## src/rtl/alu_pkg.sv

```systemverilog
// alu_pkg: shared definitions for the Alu arbitration slice.
//  - Alu opcode values as driven on alu_op_code.
//  - Arbiter FSM state encoding.
//  - is_div_op(): true for the opcodes whose divisor may be zero.
package alu_pkg;

  localparam logic [4:0] OP_ADD  = 5'h00;
  localparam logic [4:0] OP_SUB  = 5'h01;
  localparam logic [4:0] OP_OR   = 5'h02;
  localparam logic [4:0] OP_AND  = 5'h03;
  localparam logic [4:0] OP_SG   = 5'h04;
  localparam logic [4:0] OP_SL   = 5'h05;
  localparam logic [4:0] OP_SE   = 5'h06;
  localparam logic [4:0] OP_MULT = 5'h07;
  localparam logic [4:0] OP_DIV  = 5'h08;
  localparam logic [4:0] OP_MOD  = 5'h09;
  localparam logic [4:0] OP_NOT  = 5'h10;
  localparam logic [4:0] OP_JL   = 5'h12;
  localparam logic [4:0] OP_SW   = 5'h19;

  typedef enum logic [1:0] {
    IDLE = 2'd0,
    EXEC = 2'd1,
    RESP = 2'd2
  } arb_state_t;

  function automatic logic is_div_op(input logic [4:0] op);
    return (op == OP_DIV) || (op == OP_MOD);
  endfunction

endpackage

```

## src/rtl/alu_rr_pick.sv

```systemverilog
// alu_rr_pick: combinational round-robin picker.
//  Chooses the first set bit of valid at or after rr_ptr, wrapping NREQ-1 -> 0.
// Ports:
//  valid   in   NREQ   request vector
//  rr_ptr  in   IW     highest-priority index this cycle
//  grant   out  NREQ   one-hot winner (all zero when nothing is valid)
//  idx     out  IW     binary index of the winner (0 when nothing is valid)
//  any     out  1      at least one request is valid
module alu_rr_pick
  import alu_pkg::*;
#(
  parameter int NREQ = 2,
  parameter int IW   = (NREQ > 1) ? $clog2(NREQ) : 1
) (
  input  logic [NREQ-1:0] valid,
  input  logic [IW-1:0]   rr_ptr,
  output logic [NREQ-1:0] grant,
  output logic [IW-1:0]   idx,
  output logic            any
);

  int          j;
  logic [IW-1:0] jj;

  // Scan from the farthest offset down to offset 0 so the candidate
  // closest to rr_ptr is the last one written and therefore wins.
  always_comb begin
    grant = '0;
    idx   = '0;
    any   = 1'b0;
    j     = 0;
    jj    = '0;
    for (int k = NREQ - 1; k >= 0; k--) begin
      j = int'(rr_ptr) + k;
      if (j >= NREQ) j = j - NREQ;
      jj = IW'(j);
      if (valid[jj]) begin
        grant     = '0;
        grant[jj] = 1'b1;
        idx       = jj;
        any       = 1'b1;
      end
    end
  end

endmodule

```

## src/rtl/alu_arbiter.sv

```systemverilog
// alu_arbiter: shares one external combinational Alu between NREQ requesters.
//  Round-robin grant in IDLE, operands latched and held on alu_* for ALU_LAT
//  cycles, result captured into rsp_data and returned to the owner.
// Handshake rules (both sides): a transfer happens on a rising clk edge where
//  valid and ready are both 1. req_ready is a one-hot grant, only in IDLE.
//  rsp_valid is one-hot to the owner; rsp_data/rsp_err are held until the
//  owner's rsp_ready is seen. rsp_ready of any other requester is ignored.
// Optional feature: define ALU_DIVZERO_TRAP_EN to answer DIV/MOD by zero
//  directly (all-ones data, rsp_err=1) without using the Alu.
// Ports:
//  clk, rst_n                 clock, asynchronous active-low reset
//  req_valid/req_ready        per-requester request handshake
//  req_op/req_a/req_b         packed per-requester opcode and operands
//  rsp_valid/rsp_ready        per-requester response handshake
//  rsp_data/rsp_err           shared response bus
//  alu_op_code/alu_data1/2    latched operands to the Alu
//  alu_result                 Alu combinational result
module alu_arbiter
  import alu_pkg::*;
#(
  parameter int NREQ    = 2,
  parameter int W       = 32,
  parameter int ALU_LAT = 1
) (
  input  logic              clk,
  input  logic              rst_n,
  input  logic [NREQ-1:0]   req_valid,
  output logic [NREQ-1:0]   req_ready,
  input  logic [5*NREQ-1:0] req_op,
  input  logic [W*NREQ-1:0] req_a,
  input  logic [W*NREQ-1:0] req_b,
  output logic [NREQ-1:0]   rsp_valid,
  input  logic [NREQ-1:0]   rsp_ready,
  output logic [W-1:0]      rsp_data,
  output logic              rsp_err,
  output logic [4:0]        alu_op_code,
  output logic [W-1:0]      alu_data1,
  output logic [W-1:0]      alu_data2,
  input  logic [W-1:0]      alu_result
);

  localparam int IW = (NREQ > 1) ? $clog2(NREQ) : 1;
  localparam int CW = 4;

  arb_state_t      state;
  logic [IW-1:0]   rr_ptr;
  logic [IW-1:0]   owner;
  logic [CW-1:0]   cnt;

  logic [NREQ-1:0] win_grant;
  logic [IW-1:0]   win_idx;
  logic            win_any;
  logic [4:0]      sel_op;
  logic [W-1:0]    sel_a;
  logic [W-1:0]    sel_b;
  logic            trap;
  logic [IW-1:0]   next_ptr;

  alu_rr_pick #(.NREQ(NREQ), .IW(IW)) u_pick (
    .valid  (req_valid),
    .rr_ptr (rr_ptr),
    .grant  (win_grant),
    .idx    (win_idx),
    .any    (win_any)
  );

  // Operand mux for the winning requester.
  always_comb begin
    sel_op = '0;
    sel_a  = '0;
    sel_b  = '0;
    for (int i = 0; i < NREQ; i++) begin
      if (win_idx == IW'(i)) begin
        sel_op = req_op[5*i +: 5];
        sel_a  = req_a[W*i +: W];
        sel_b  = req_b[W*i +: W];
      end
    end
  end

`ifdef ALU_DIVZERO_TRAP_EN
  assign trap = is_div_op(sel_op) && (sel_b == '0);
`else
  assign trap = 1'b0;
`endif

  // Grant is only offered in IDLE; held low while reset is asserted.
  assign req_ready = (rst_n && state == IDLE) ? win_grant : '0;

  assign next_ptr = (owner == IW'(NREQ - 1)) ? '0 : owner + IW'(1);

  always_ff @(posedge clk or negedge rst_n) begin
    if (!rst_n) begin
      state       <= IDLE;
      rr_ptr      <= '0;
      owner       <= '0;
      cnt         <= '0;
      rsp_valid   <= '0;
      rsp_data    <= '0;
      rsp_err     <= 1'b0;
      alu_op_code <= '0;
      alu_data1   <= '0;
      alu_data2   <= '0;
    end else begin
      case (state)
        IDLE: begin
          if (win_any) begin
            owner       <= win_idx;
            alu_op_code <= sel_op;
            alu_data1   <= sel_a;
            alu_data2   <= sel_b;
            cnt         <= CW'(ALU_LAT - 1);
            if (trap) begin
              rsp_data  <= '1;
              rsp_err   <= 1'b1;
              rsp_valid <= win_grant;
              state     <= RESP;
            end else begin
              state <= EXEC;
            end
          end
        end
        EXEC: begin
          if (cnt == '0) begin
            rsp_data  <= alu_result;
            rsp_err   <= 1'b0;
            rsp_valid <= NREQ'(1) << owner;
            state     <= RESP;
          end else begin
            cnt <= cnt - CW'(1);
          end
        end
        RESP: begin
          if (rsp_ready[owner]) begin
            rsp_valid <= '0;
            rr_ptr    <= next_ptr;
            state     <= IDLE;
          end
        end
        default: state <= IDLE;
      endcase
    end
  end

endmodule

```

## config.mk

```make
export PLATFORM = ihp-sg13g2
export DESIGN_NAME = alu_arbiter
export DESIGN_NICKNAME = d
export VERILOG_FILES = /design/src/rtl/alu_pkg.sv /design/src/rtl/alu_rr_pick.sv /design/src/rtl/alu_arbiter.sv
export SDC_FILE = /design/constraint.sdc
export NUM_CORES = 1
export LEC_CHECK = 0
export CAP_MARGIN = 40
export CORE_UTILIZATION = 61
export DETAILED_ROUTE_END_ITERATION = 16
export DONT_BUFFER_PORTS = 1
export PLACE_DENSITY = 0.81
export SKIP_LAST_GASP = 1
export SYNTH_ARGS = -nofsm -noshare
export SYNTH_HDL_FRONTEND = slang
export SYNTH_SLANG_ARGS = --single-unit
export TNS_END_PERCENT = 30
```

## constraint.sdc

```tcl
create_clock -name clk -period 1.38 [get_ports clk]
set_input_delay 0.414 -clock clk [delete_from_list [all_inputs] [get_ports clk]]
set_output_delay 0.414 -clock clk [all_outputs]
set_load 0.02 [all_outputs]
```

* Word-level counts from Yosys, hierarchy flattened
Index checks and enable logic that the tools add are counted.
Widths: inputs -> output; s select.
** Word-level totals
- Logic and storage cells :: 73
- Flip-flop bits (word level) :: 111
- Input bits :: 176
- Output and inout bits :: 106
** Cells by class
- Multiplexer cells :: 32
- Shift operators :: 1
- $add $sub $neg :: 5
- Equal/unequal tests :: 6
- Reductions and logical operators :: 13
- Magnitude comparators :: 7
** Operators by type and width (number)
- $mux 32 :: 2
- $mux 1 :: 15
- $mux 2 :: 7
- $reduce_and 3->1 :: 3
- $mux 4 :: 2
- $pmux 4 s2 :: 1
- $lt 1x2->1 const B :: 3
- $ne 2x2->1 const B :: 3
- $pmux 2 s3 :: 1
- $reduce_and 2->1 :: 3
- $mux 5 :: 1
- $logic_not 4->1 :: 1
- $pmux 2 s2 :: 1
- $reduce_bool 2->1 :: 2
- $sub 4x1->4 const B :: 1
- $logic_and 1x1->1 :: 3
- $add 1x1->2 const B :: 1
- $demux 1 s1 :: 2
- $eq 2x1->1 const B :: 1
- $eq 2x2->1 const B :: 1
- $ge 1x1->1 const B :: 2
- $ge 1x2->1 const B :: 1
- $ge 2x2->1 const B :: 1
- $logic_not 2->1 :: 1
- 4 further kinds :: 5

* Longest topological paths before layout
Gate-level depths: netlist (run 1).
- Depth after elaboration :: 10
- Gate-level depth with buffers :: 6
- Mapped depth without buffers :: 4

* Cells and area by module
Synthesis (run 1) repeated with hierarchy kept, for this count alone.
** Second synthesis, totals
- Cells, all modules :: 507
- Area, all modules :: 9295.2 sq um
** Modules (own cells, without submodules)
- alu_arbiter :: area an instance 9246.2 sq um, instances 1, cells an instance 501, sequential area each 5437.8 sq um
- alu_rr_pick :: area an instance 49.0 sq um, instances 1, cells an instance 6, sequential area each 0.0 sq um

* Least setup slack after synthesis (run 1)
Ideal clock, no wire load.
- Kind :: input-to-output
- Start point :: in req_valid[0]
- End point :: out req_ready[1]
- Cell stages on the path :: 5
- Path slack :: 0.061 ns
- Data required time :: 0.966 ns
- Data arrival time :: 0.905 ns
- Path buffers :: 2
- Cell sequence :: inv_1 o21ai_1 buf_2 buf_2 nor2_1
** On the way
- Word-level cells in the longest chain between the ends :: 5
** RTL lines
- from (decl) :: line alu_arbiter.sv:27 : input logic [NREQ-1:0] req_valid,
- $mux 1 (implied by the code) (2 in a row) :: line alu_rr_pick.sv:37 : if (valid[jj]) begin
- $mux 2 :: line alu_rr_pick.sv:37
- $mux 2 * :: line alu_rr_pick.sv:37
- $mux 2 * :: line alu_arbiter.sv:88 : assign req_ready = (rst_n && state == IDLE) ? win_grant : '0;
- to (decl) :: line alu_arbiter.sv:28 : output logic [NREQ-1:0] req_ready,
Mark *: on every way between the ends. The rest lies on a longest branch, timed or not. The select of a mux whose other input is x is not followed.

* Worst setup path in the final report (run 1)
- Start point :: reg rr_ptr
- End point :: reg alu_data1[26]
** On the way
- Word-level cells in the longest chain between the ends :: 8
** RTL lines
- from (decl) :: line alu_arbiter.sv:46 : logic [IW-1:0] rr_ptr;
- from (signal assigned) :: line alu_arbiter.sv:136 : rr_ptr <= next_ptr;
- $add 1x1->2 :: line alu_rr_pick.sv:34 : j = int'(rr_ptr) + k;
- $ge 2x2->1 or $sub 1x1->1 (tied branches) :: line alu_rr_pick.sv:35 : if (j >= NREQ) j = j - NREQ;
- $mux 1 :: line alu_rr_pick.sv:35
- $mux 1 (implied by the code) (2 in a row) :: line alu_rr_pick.sv:37
- $mux 1 (2 in a row) :: line alu_rr_pick.sv:37
- $mux 32 or $reduce_and 2->1 (tied branches)
- to (signal assigned) :: line alu_arbiter.sv:110 : alu_data1 <= sel_a;
- to (decl) :: line alu_arbiter.sv:37 : output logic [W-1:0] alu_data1,
Parallel ways exist; a longest one is shown, timed or not. The select of a mux whose other input is x is not followed.
A chain may end at the register's enable or synchronous reset.

==> run_results.csv, run 1 <==
group,metric,value,unit
outcome,status,"finished, violations left",
outcome,violations,"max-fanout violations",
critical_path,cp_slowest_cell,"dfrbpq_1",
clock_network,cts_tree,"built",
logic_synthesis,yosys_warnings,1,
sta,slew_viol_final,0,
power,leakage,395,nW
cells_and_area,layout_commonest_cell,"mux2_1",
job,maxCapViolCount,0,
floorplan,core,14900,um^2
power,power_density,1260,nW/um^2
critical_path,crit_family,"buffers and inverters",
power,vdd_drop_max,14.5,mV
global_route,grt_max_degree,113,
critical_path,r2r_setup_slack,60,ps
critical_path,arrival,1530,ps
clock_network,cts.clk_slew.worst_paths,40,ps
clock_network,clock_latency,330,ps
routing,ant_nets,0,
logic_synthesis,synth_seq_cells,111,
sta,period_share,95.5,%
placement,hpwl,14400,um
routing,wl_metal2,9200,um
floorplan,start_util,62.4,%
floorplan,tapCellCount,0,
cells_and_area,syn_to_final_growth,7.03,%
routing,wl,17700,um
sta,tightest_slew,393,ps
floorplan,ios,282,
sta,max_freq,0.759,GHz
floorplan,die-area,25100,um^2
floorplan,die_w,158,um
routing,first_iter_violations,111,
placement,place_ws,-251,ps
global_route,antenna_found_initial,0,
routing,route.detailed.drc,0,
clock_network,cts_sinks,111,
cells_and_area,insertedDiodeCount,0,
sta,max-slew-margin-rel,84.3,%
logic_synthesis,netlist_area,9270,um^2
critical_path,cpMostUsedCell,"buf_16",
critical_path,crit_buf_inv,7,
critical_path,cp_cell_sequence,"o21ai_1 -> buf_1 -> buf_8 -> buf_16 -> buf_16 -> buf_16 -> buf_16 -> buf_16 -> mux2_1 -> mux2_1",
clock_network,cts_buffers,17,
critical_path,startpoint_type,"flop",
placement,gp_congestion,0.628,
clock_network,cts_root_buf,"buf_4",
sta,hold_violations,0,
logic_synthesis,synth.avg_cell_area,26.1,um^2
placement,io_buffers,0,
critical_path,crit_path_max_incr_delay,190,ps
cells_and_area,drive_above_1_share,11.8,%
global_route,grt_pass1_wl,24700,um
global_route,grt_usage,9.06,%
routing,dr_wl_metal3,8260,um
cells_and_area,postLayoutCoreUtil,66.7,%
cells_and_area,multiInputGateArea,3540,um^2
logic_synthesis,seq_area_frac_synth,58.7,%
cells_and_area,nets,558,
sta,finalSetupViolCount,0,
critical_path,timing_worst_setup_path_type,"flop to flop",
cells_and_area,final_cell_mix,"171 x mux2_1, 109 x dfrbpq_1, 20 x buf_8, 10 x o21ai_1, 10 x buf_1",
sta,clock_skew,6.28,ps
floorplan,rows,32,
floorplan,die_y,158,um
logic_synthesis,syn_nets,531,
critical_path,required,1590,ps
global_route,globalRouteOverflowTotal,0,
sta,drv_fanout,1,
global_route,grt_pass1_vias,3094,
cells_and_area,num-fill-cells,612,
clock_network,htreeDepth,4,
placement,post_dp_cell_area,9490,um^2
sta,finalWorstSetupSlack,62.7,ps
clock_network,cts_hold_buffers,0,
cells_and_area,finish.instance_area,9920,um^2
cells_and_area,ff_latch_area,5440,um^2
critical_path,crit_path_end_kind,"flop",
logic_synthesis,netlist_instances,355,
routing,first_pass_iters,4,
routing,route.metal4.wl,235,um
worst_hold_path,hold_class,"primary input to async pin",
critical_path,crit_fanout,8,
routing,top_layer,"Metal4",
routing,via_per_inst,7.40,
routing,wl_per_cell,46.4,um
clock_network,clockBufferDepth,2,
logic_synthesis,synthDistinctLibCells,23,
routing,route.vias.total,2821,
sta,finalCriticalPeriod,1320,ps
-- cell families after synthesis --
kind of cell,count (synthesis),synth area share (%)
compound gates,14,1.41
buf+inv,25,3.25
flops,111,58.7
mux,171,33.5
other cells,1,0.0783
simple gates,33,3.13
-- metal layers --
layer   vias to the layer above  GRT usage [%]
Metal5                        -              0
Metal4                        0              0
Metal3                       34           15.0
Metal2                     1380           21.9
Metal1                     1407              -
-- flip-flops by register name, summed over array words and instances (netlist names) --
register and count:
rsp_valid 2, alu_data2 32, rr_ptr 1, alu_data1 32, cnt 4, owner 1
state 2, rsp_data 32, alu_op_code 5
-- through the flow --
step	setup TNS [ps]	power [W]	hold slack [ps]	cells
after floorplan	0	0.0102	281	355
after global placement	-5090	0.0109	299	361
after global routing	-1.56	0.0130	174	381
after CTS	-156	0.0126	189	379
after detailed placement	-6560	0.0110	311	361
final	0	0.0125	187	381
-- cell usage after synthesis, drive strengths merged --
cell type	count	area share (%)
nand2b	2	0.20
inv	3	0.18
nand4	1	0.12
nor2	7	0.59
dfrbpq	111	59
a21o	1	0.14
nor2b	2	0.23
and3	1	0.14
or2	4	0.39
nand3	7	0.69
a21oi	3	0.29
o21ai	10	0.98
buf	22	3.1
tielo	1	0.078
and2	2	0.20
nand2	5	0.39
nor3	2	0.20
mux2	171	33
-- worst reg2reg max path, stage by stage (launching register included) --
cell,delay [ps]
dfrbpq_1,190
o21ai_1,140
buf_1,120
buf_8,100
buf_16,80
buf_16,70
buf_16,70
buf_16,70
buf_16,70
mux2_1,160
mux2_1,110
-- power breakdown --
group          internal [W]  total (W)  switching [W]
Clock              0.000876    0.00160       0.000721
Sequential          0.00658    0.00824        0.00166
Combinational       0.00180    0.00266       0.000862
Total               0.00925     0.0125        0.00324
-- repair_timing --
action	CTS	global route
endpoints found under the setup margin	11	47
gates resized for setup	1	7
setup buffers	0	2
hold endpoints to repair	0	0
pin swaps	0	2
-- cell type report --
cell class	instances	area share [%]
Tie cell	1	0.0732
Clock inverter	1	0.0549
Multi-Input combinational cell	218	35.7
Timing Repair Buffer	30	5.25
Clock buffer	17	3.95
Inverter	3	0.165
Sequential cell	111	54.8
-- final timing paths --
kind	from	to	depth (start not counted)
setup / recovery	rr_ptr	alu_data1[26]	10
hold / removal	rst_n	alu_data1[25]	0
setup reg to reg	rr_ptr	alu_data1[26]	10
hold reg to reg	cnt[3]	cnt[3]	1
max in group asynchronous	rst_n	alu_data1[9]	0
min in group clk	alu_result[24]	rsp_data[24]	1
Power figures use the tool's default switching activity.
==> run 2: changes to the inputs <==
- clock period: 1.38 -> 1.25 ns (I/O delays scaled with it)
==> run 2 against run 1 <==
- clock skew down 3.6 ps
- largest cell class unchanged
- largest power group unchanged
- worst hold slack worse by 40 ps
- final area up 2.3%
- clock-buffer cell count unchanged
- sequential power up 10%
- clock power up 10%
- the flow finishes with violations (max-fanout violations, negative setup slack)
- via count up 2.4%
- combinational power up 14%
- die area unchanged
==> run_results.csv, run 2 (synthesis results as in run 1) <==
group,metric,value,unit
clock_network,clockBufferDepth,2,
floorplan,rows,32,
floorplan,tapCellCount,0,
routing,dr_wl_metal3,8450,um
global_route,antenna_found_initial,0,
routing,wl_per_cell,44.1,um
cells_and_area,reg_top3,"alu_data1: 32 flops, alu_data2: 32 flops, rsp_data: 32 flops",
power,power_density,1370,nW/um^2
sta,hold_violations,0,
placement,dp.cells,365,
clock_network,cts_hold_buffers,0,
worst_hold_path,hold_class,"primary input to async pin",
routing,route.detailed.drc,0,
placement,hpwl,14300,um
job,maxCapViolCount,0,
sta,finalWorstSetupSlack,-4.91,ps
routing,route.vias.total,2890,
cells_and_area,drive_above_1_share,12.0,%
clock_network,htreeDepth,4,
sta,drv_fanout,1,
clock_network,clock_latency,330,ps
cells_and_area,nets,586,
routing,first_iter_violations,145,
routing,ant_nets,0,
routing,wl,18000,um
critical_path,required,880,ps
cells_and_area,final_cell_mix,"171 x mux2_1, 108 x dfrbpq_1, 35 x buf_1, 21 x buf_8, 10 x o21ai_1",
sta,tightest_slew,205,ps
clock_network,cts_root_buf,"buf_4",
clock_network,cts.clk_slew.worst_paths,40,ps
critical_path,timing_worst_setup_path_type,"flop to primary output",
cells_and_area,num-fill-cells,598,
critical_path,crit_path_end_kind,"primary output",
sta,slew_viol_final,0,
sta,rsz0062_at_grt,"true",
sta,period_share,100,%
global_route,grt_max_degree,113,
outcome,status,"finished, violations left",
placement,io_buffers,0,
global_route,grt_pass1_vias,3110,
floorplan,ios,282,
global_route,grt_pass1_wl,24900,um
sta,finalSetupViolCount,1,
critical_path,arrival,880,ps
power,vdd_drop_max,23.2,mV
sta,clock_skew,2.70,ps
routing,wl_metal2,9300,um
floorplan,die-area,25100,um^2
clock_network,cts_sinks,111,
sta,max-slew-margin-rel,91.8,%
cells_and_area,syn_to_final_growth,9.47,%
floorplan,die_w,158,um
sta,tns,-4.91,ps
floorplan,die_y,158,um
critical_path,startpoint_type,"flop",
floorplan,core,14900,um^2
sta,finalCriticalPeriod,1250,ps
global_route,globalRouteOverflowTotal,0,
cells_and_area,postLayoutCoreUtil,68.3,%
sta,hold_ws,147,ps
outcome,violations,"max-fanout violations, negative setup slack",
cells_and_area,final_cells,409,
cells_and_area,insertedDiodeCount,0,
sta,max_freq,0.797,GHz
routing,via_per_inst,7.07,
global_route,grt_usage,9.17,%
critical_path,crit_fanout,2,
routing,route.metal4.wl,287,um
routing,first_pass_iters,5,
placement,gp_congestion,0.629,
floorplan,start_util,62.4,%
clock_network,cts_tree,"built",
power,leakage,383,nW
cells_and_area,layout_commonest_cell,"mux2_1",
clock_network,cts_buffers,17,
==> run 2: changes by cell type in the layout (fill, tap and decap cells not counted) <==
cell / change
nor2b_1: +1
a21oi_1: -1
buf_1: +25
nor2b_2: -1
buf_2: +2
dfrbpq_1: -1
a21oi_2: +1
dfrbpq_2: +1
buf_8: +1
==> run 2: worst max-delay path, stage by stage (launching register included) <==
cell	delay [ps]
dfrbpq_2	200
buf_8	80
a21oi_2	50
nor2b_1	100
buf_2	120
==> run 2: final timing paths <==
check / start / endpoint / slack [ps] / depth (start not counted)
hold reg to reg: cnt[1] / cnt[1] / 330 / 2
setup reg to reg: rr_ptr / alu_data1[19] / 30 / 9
hold / removal: rst_n / alu_data1[17] / 150 / 0
min in group clk: alu_result[30] / rsp_data[30] / 170 / 1
setup / recovery: rr_ptr / req_ready[0] / -5 / 4
max in group asynchronous: rst_n / rr_ptr / 1030 / 0
==> run 2: final cells by class <==
class / count / area [um^2] / area share (%)
Sequential cell: 111 / 5440 / 53.6
Clock buffer: 17 / 392 / 3.86
Timing Repair Buffer: 58 / 744 / 7.33
Inverter: 3 / 16.3 / 0.161
Tie cell: 1 / 7.26 / 0.0715
Multi-Input combinational cell: 218 / 3540 / 34.9
Clock inverter: 1 / 5.44 / 0.0536
==> run 2: power by group <==
group	switching [W]	internal, W
Clock	0.000788	0.000968
Combinational	0.000997	0.00205
Sequential	0.00183	0.00727
Total	0.00361	0.0103
==> run 2: metal layers <==
layer	GRT usage [%]	share of wire, %	vias to the layer above
Metal1	-	-	1472
Metal2	22.0	52	1378
Metal3	15.4	47	40
Metal4	0	1.6	0
Metal5	0	0	-
==> run 2: stage by stage <==
step | total power, W | setup slack, ps | area [um^2]
global placement | 0.0120 | -262 | 9520
finish | 0.0139 | -4.91 | 10100
detailed placement | 0.0121 | -308 | 9520
floorplan | 0.0113 | 8.62 | 9270
CTS | 0.0140 | -36.5 | 10000
global route | 0.0145 | -87.8 | 10100
==> run 2: repair_timing <==
item / 4_1_cts / 5_1_grt
pin swaps: 3 / 2
setup endpoints to repair: 35 / 39
gates resized for setup: 10 / 2
setup buffers: 8 / 19
==> run 3: changes to the inputs <==
- ABC_AREA: unset -> 1
- CORE_UTILIZATION: 61 -> 62
- PLACE_DENSITY: 0.81 -> 0.91
- SKIP_CTS_REPAIR_TIMING: unset -> 1
==> run 3 against run 2 <==
- the run ends with max-fanout violations unresolved
- non-clock buffer count rose by 14
- flip-flop and latch count is the same
- critical endpoint is now req_ready[1]
- clock-buffer cell count unchanged
- total power about the same
- final area increased by 4.2%
- critical path type unchanged
- synthesized cell count grew 77%
- global-route usage rose by 1.7 points
==> run_results.csv, run 3 <==
group,metric,value,unit
logic_synthesis,synthDistinctLibCells,24,
floorplan,core,15900,um^2
critical_path,crit_fanout,3,
cells_and_area,nets,854,
logic_synthesis,yosys_warnings,1,
floorplan,ios,282,
sta,drv_fanout,1,
critical_path,crit_path_max_incr_delay,190,ps
critical_path,startpoint,"rr_ptr",
logic_synthesis,netlist_area,10100,um^2
logic_synthesis,synth_area_leaders,"dfrbpq_1 54%, nand2_1 11%, o21ai_1 6.7%, nor2_1 5.2%, a21oi_1 3.8%",
power,power_density,1310,nW/um^2
cells_and_area,postLayoutCoreUtil,66.7,%
global_route,antenna_found_initial,0,
placement,dp.cells,657,
floorplan,die_y,163,um
cells_and_area,drive_above_1_share,12.9,%
global_route,globalRouteOverflowTotal,0,
job,maxCapViolCount,0,
global_route,grt_max_degree,113,
critical_path,cp.depth,3,
cells_and_area,insertedDiodeCount,0,
critical_path,crit_buf_inv,1,
floorplan,tapCellCount,0,
sta,clock_skew,3.39,ps
routing,via_per_inst,6.43,
critical_path,crit_family,"flip-flops",
critical_path,startpoint_type,"flop",
logic_synthesis,ys.flop_type,"dfrbpq_1",
clock_network,htreeDepth,4,
placement,gp_congestion,0.621,
routing,ant_nets,0,
floorplan,rows,33,
sta,rsz0062_at_grt,"true",
routing,wl,21900,um
cells_and_area,final_cell_mix,"155 x nand2_1, 108 x dfrbpq_1, 75 x o21ai_1, 73 x nor2_1, 46 x inv_1",
routing,route.detailed.drc,0,
clock_network,cts_buffers,17,
worst_hold_path,hold_class,"primary input to async pin",
critical_path,r2r_setup_slack,130,ps
global_route,grt_pass1_vias,4238,
logic_synthesis,yosysMostFrequentCell,"nand2_1",
logic_synthesis,synth_top_area_cell,"dfrbpq_1",
routing,route.metal4.wl,788,um
logic_synthesis,synth.avg_cell_area,16.0,um^2
logic_synthesis,synth_seq_cells,111,
outcome,status,"finished, violations left",
clock_network,cts_sinks,111,
power,vdd_drop_max,9.29,mV
critical_path,arrival,860,ps
critical_path,ff2ff_path_depth,7,
clock_network,cts.clk_slew.worst_paths,40,ps
sta,hold_violations,0,
critical_path,timing_worst_setup_path_type,"flop to primary output",
critical_path,crit_path_end_kind,"primary output",
clock_network,clock_latency,330,ps
logic_synthesis,seq_area_frac_synth,53.9,%
sta,slew_viol_final,0,
outcome,violations,"max-fanout violations",
routing,wl_metal2,12200,um
sta,finalSetupViolCount,0,
cells_and_area,final_cells,677,
logic_synthesis,netlist_instances,630,
sta,finalCriticalPeriod,1240,ps
critical_path,r2r_start,"rr_ptr",
placement,io_buffers,0,
critical_path,regToRegEndpoint,"alu_data1[14]",
placement,hpwl,18000,um
critical_path,required,880,ps
clock_network,cts_tree,"built",
cells_and_area,reg_top3,"alu_data1: 32 flops, alu_data2: 32 flops, rsp_data: 32 flops",
sta,max-slew-margin-rel,92.4,%
clock_network,clockBufferDepth,2,
power,leakage,397,nW
routing,first_pass_iters,4,
critical_path,cp_cell_sequence,"o21ai_1 -> nor3_2 -> buf_2",
floorplan,start_util,63.6,%
sta,period_share,99.2,%
logic_synthesis,synth_common_cells,"155 x nand2_1, 111 x dfrbpq_1, 75 x o21ai_1, 73 x nor2_1, 45 x inv_1",
routing,route.vias.total,4355,
routing,dr_wl_metal3,8960,um
routing,wl_per_cell,32.4,um
routing,first_iter_violations,226,
sta,tightest_slew,190,ps
global_route,grt_pass1_wl,31900,um
sta,max_freq,0.807,GHz
clock_network,cts_root_buf,"buf_4",
cells_and_area,layout_commonest_cell,"nand2_1",
cells_and_area,syn_to_final_growth,4.76,%
floorplan,die-area,26400,um^2
global_route,grt_usage,10.9,%
critical_path,cp_slowest_cell,"dfrbpq_2",
floorplan,die_w,163,um
logic_synthesis,synth_top_area_share,53.9,%
logic_synthesis,syn_nets,806,
run 3: cell families after synthesis:
| kind of cell | Yosys count | synth area share (%) |
|---|---|---|
| AOI/OAI and AO/OA | 138 | 13.5 |
| and+or+nand+nor | 289 | 22.0 |
| DFF | 111 | 53.9 |
| other | 1 | 0.0719 |
| buffers and inverters | 90 | 10.4 |
| xor gates and xnor gates | 1 | 0.144 |
run 3: worst max path at each step:
stage / to / slack, ps
3_3_place_gp: alu_data1[28] / 20
6_report: req_ready[1] / 10
3_5_place_dp: alu_data1[14] / -30
5_1_grt: req_ready[0] / -70
4_1_cts: req_ready[0] / -70
2_1_floorplan: req_ready[1] / 0.2
run 3: area by class of cell:
type / count / area [um^2]
Multi-Input combinational cell: 428 / 3620
Tie cell: 1 / 7.26
Timing Repair Buffer: 72 / 849
Sequential cell: 111 / 5440
Inverter: 47 / 263
Clock buffer: 17 / 392
Clock inverter: 1 / 5.44
Fill cell: 766 / 5290
run 3: power breakdown:
part / internal [W] / switching [W]
registers: 0.00723 / 0.00180
clock network: 0.000968 / 0.000801
logic: 0.00132 / 0.00177
total: 0.00951 / 0.00438
run 3: routing by layer:
metal	GRT usage [%]	vias up	part of all wire, %
Metal3	15.4	124	41
Metal5	0	-	0
Metal2	29.5	2051	56
Metal1	-	2180	-
Metal4	0.364	0	3.6
run 3: through the flow:
stage | power [W] | area, um^2 | hold WS [ps] | setup TNS [ps] | setup slack, ps
floorplan | 0.0113 | 10100 | 292 | 0 | 0.213
global placement | 0.0119 | 10100 | 310 | 0 | 18.6
detailed placement | 0.0121 | 10100 | 311 | -58.5 | -27.2
CTS | 0.0139 | 10500 | 135 | -128 | -69.7
global route | 0.0146 | 10600 | 116 | -122 | -67.7
finish | 0.0139 | 10600 | 148 | 0 | 10.3
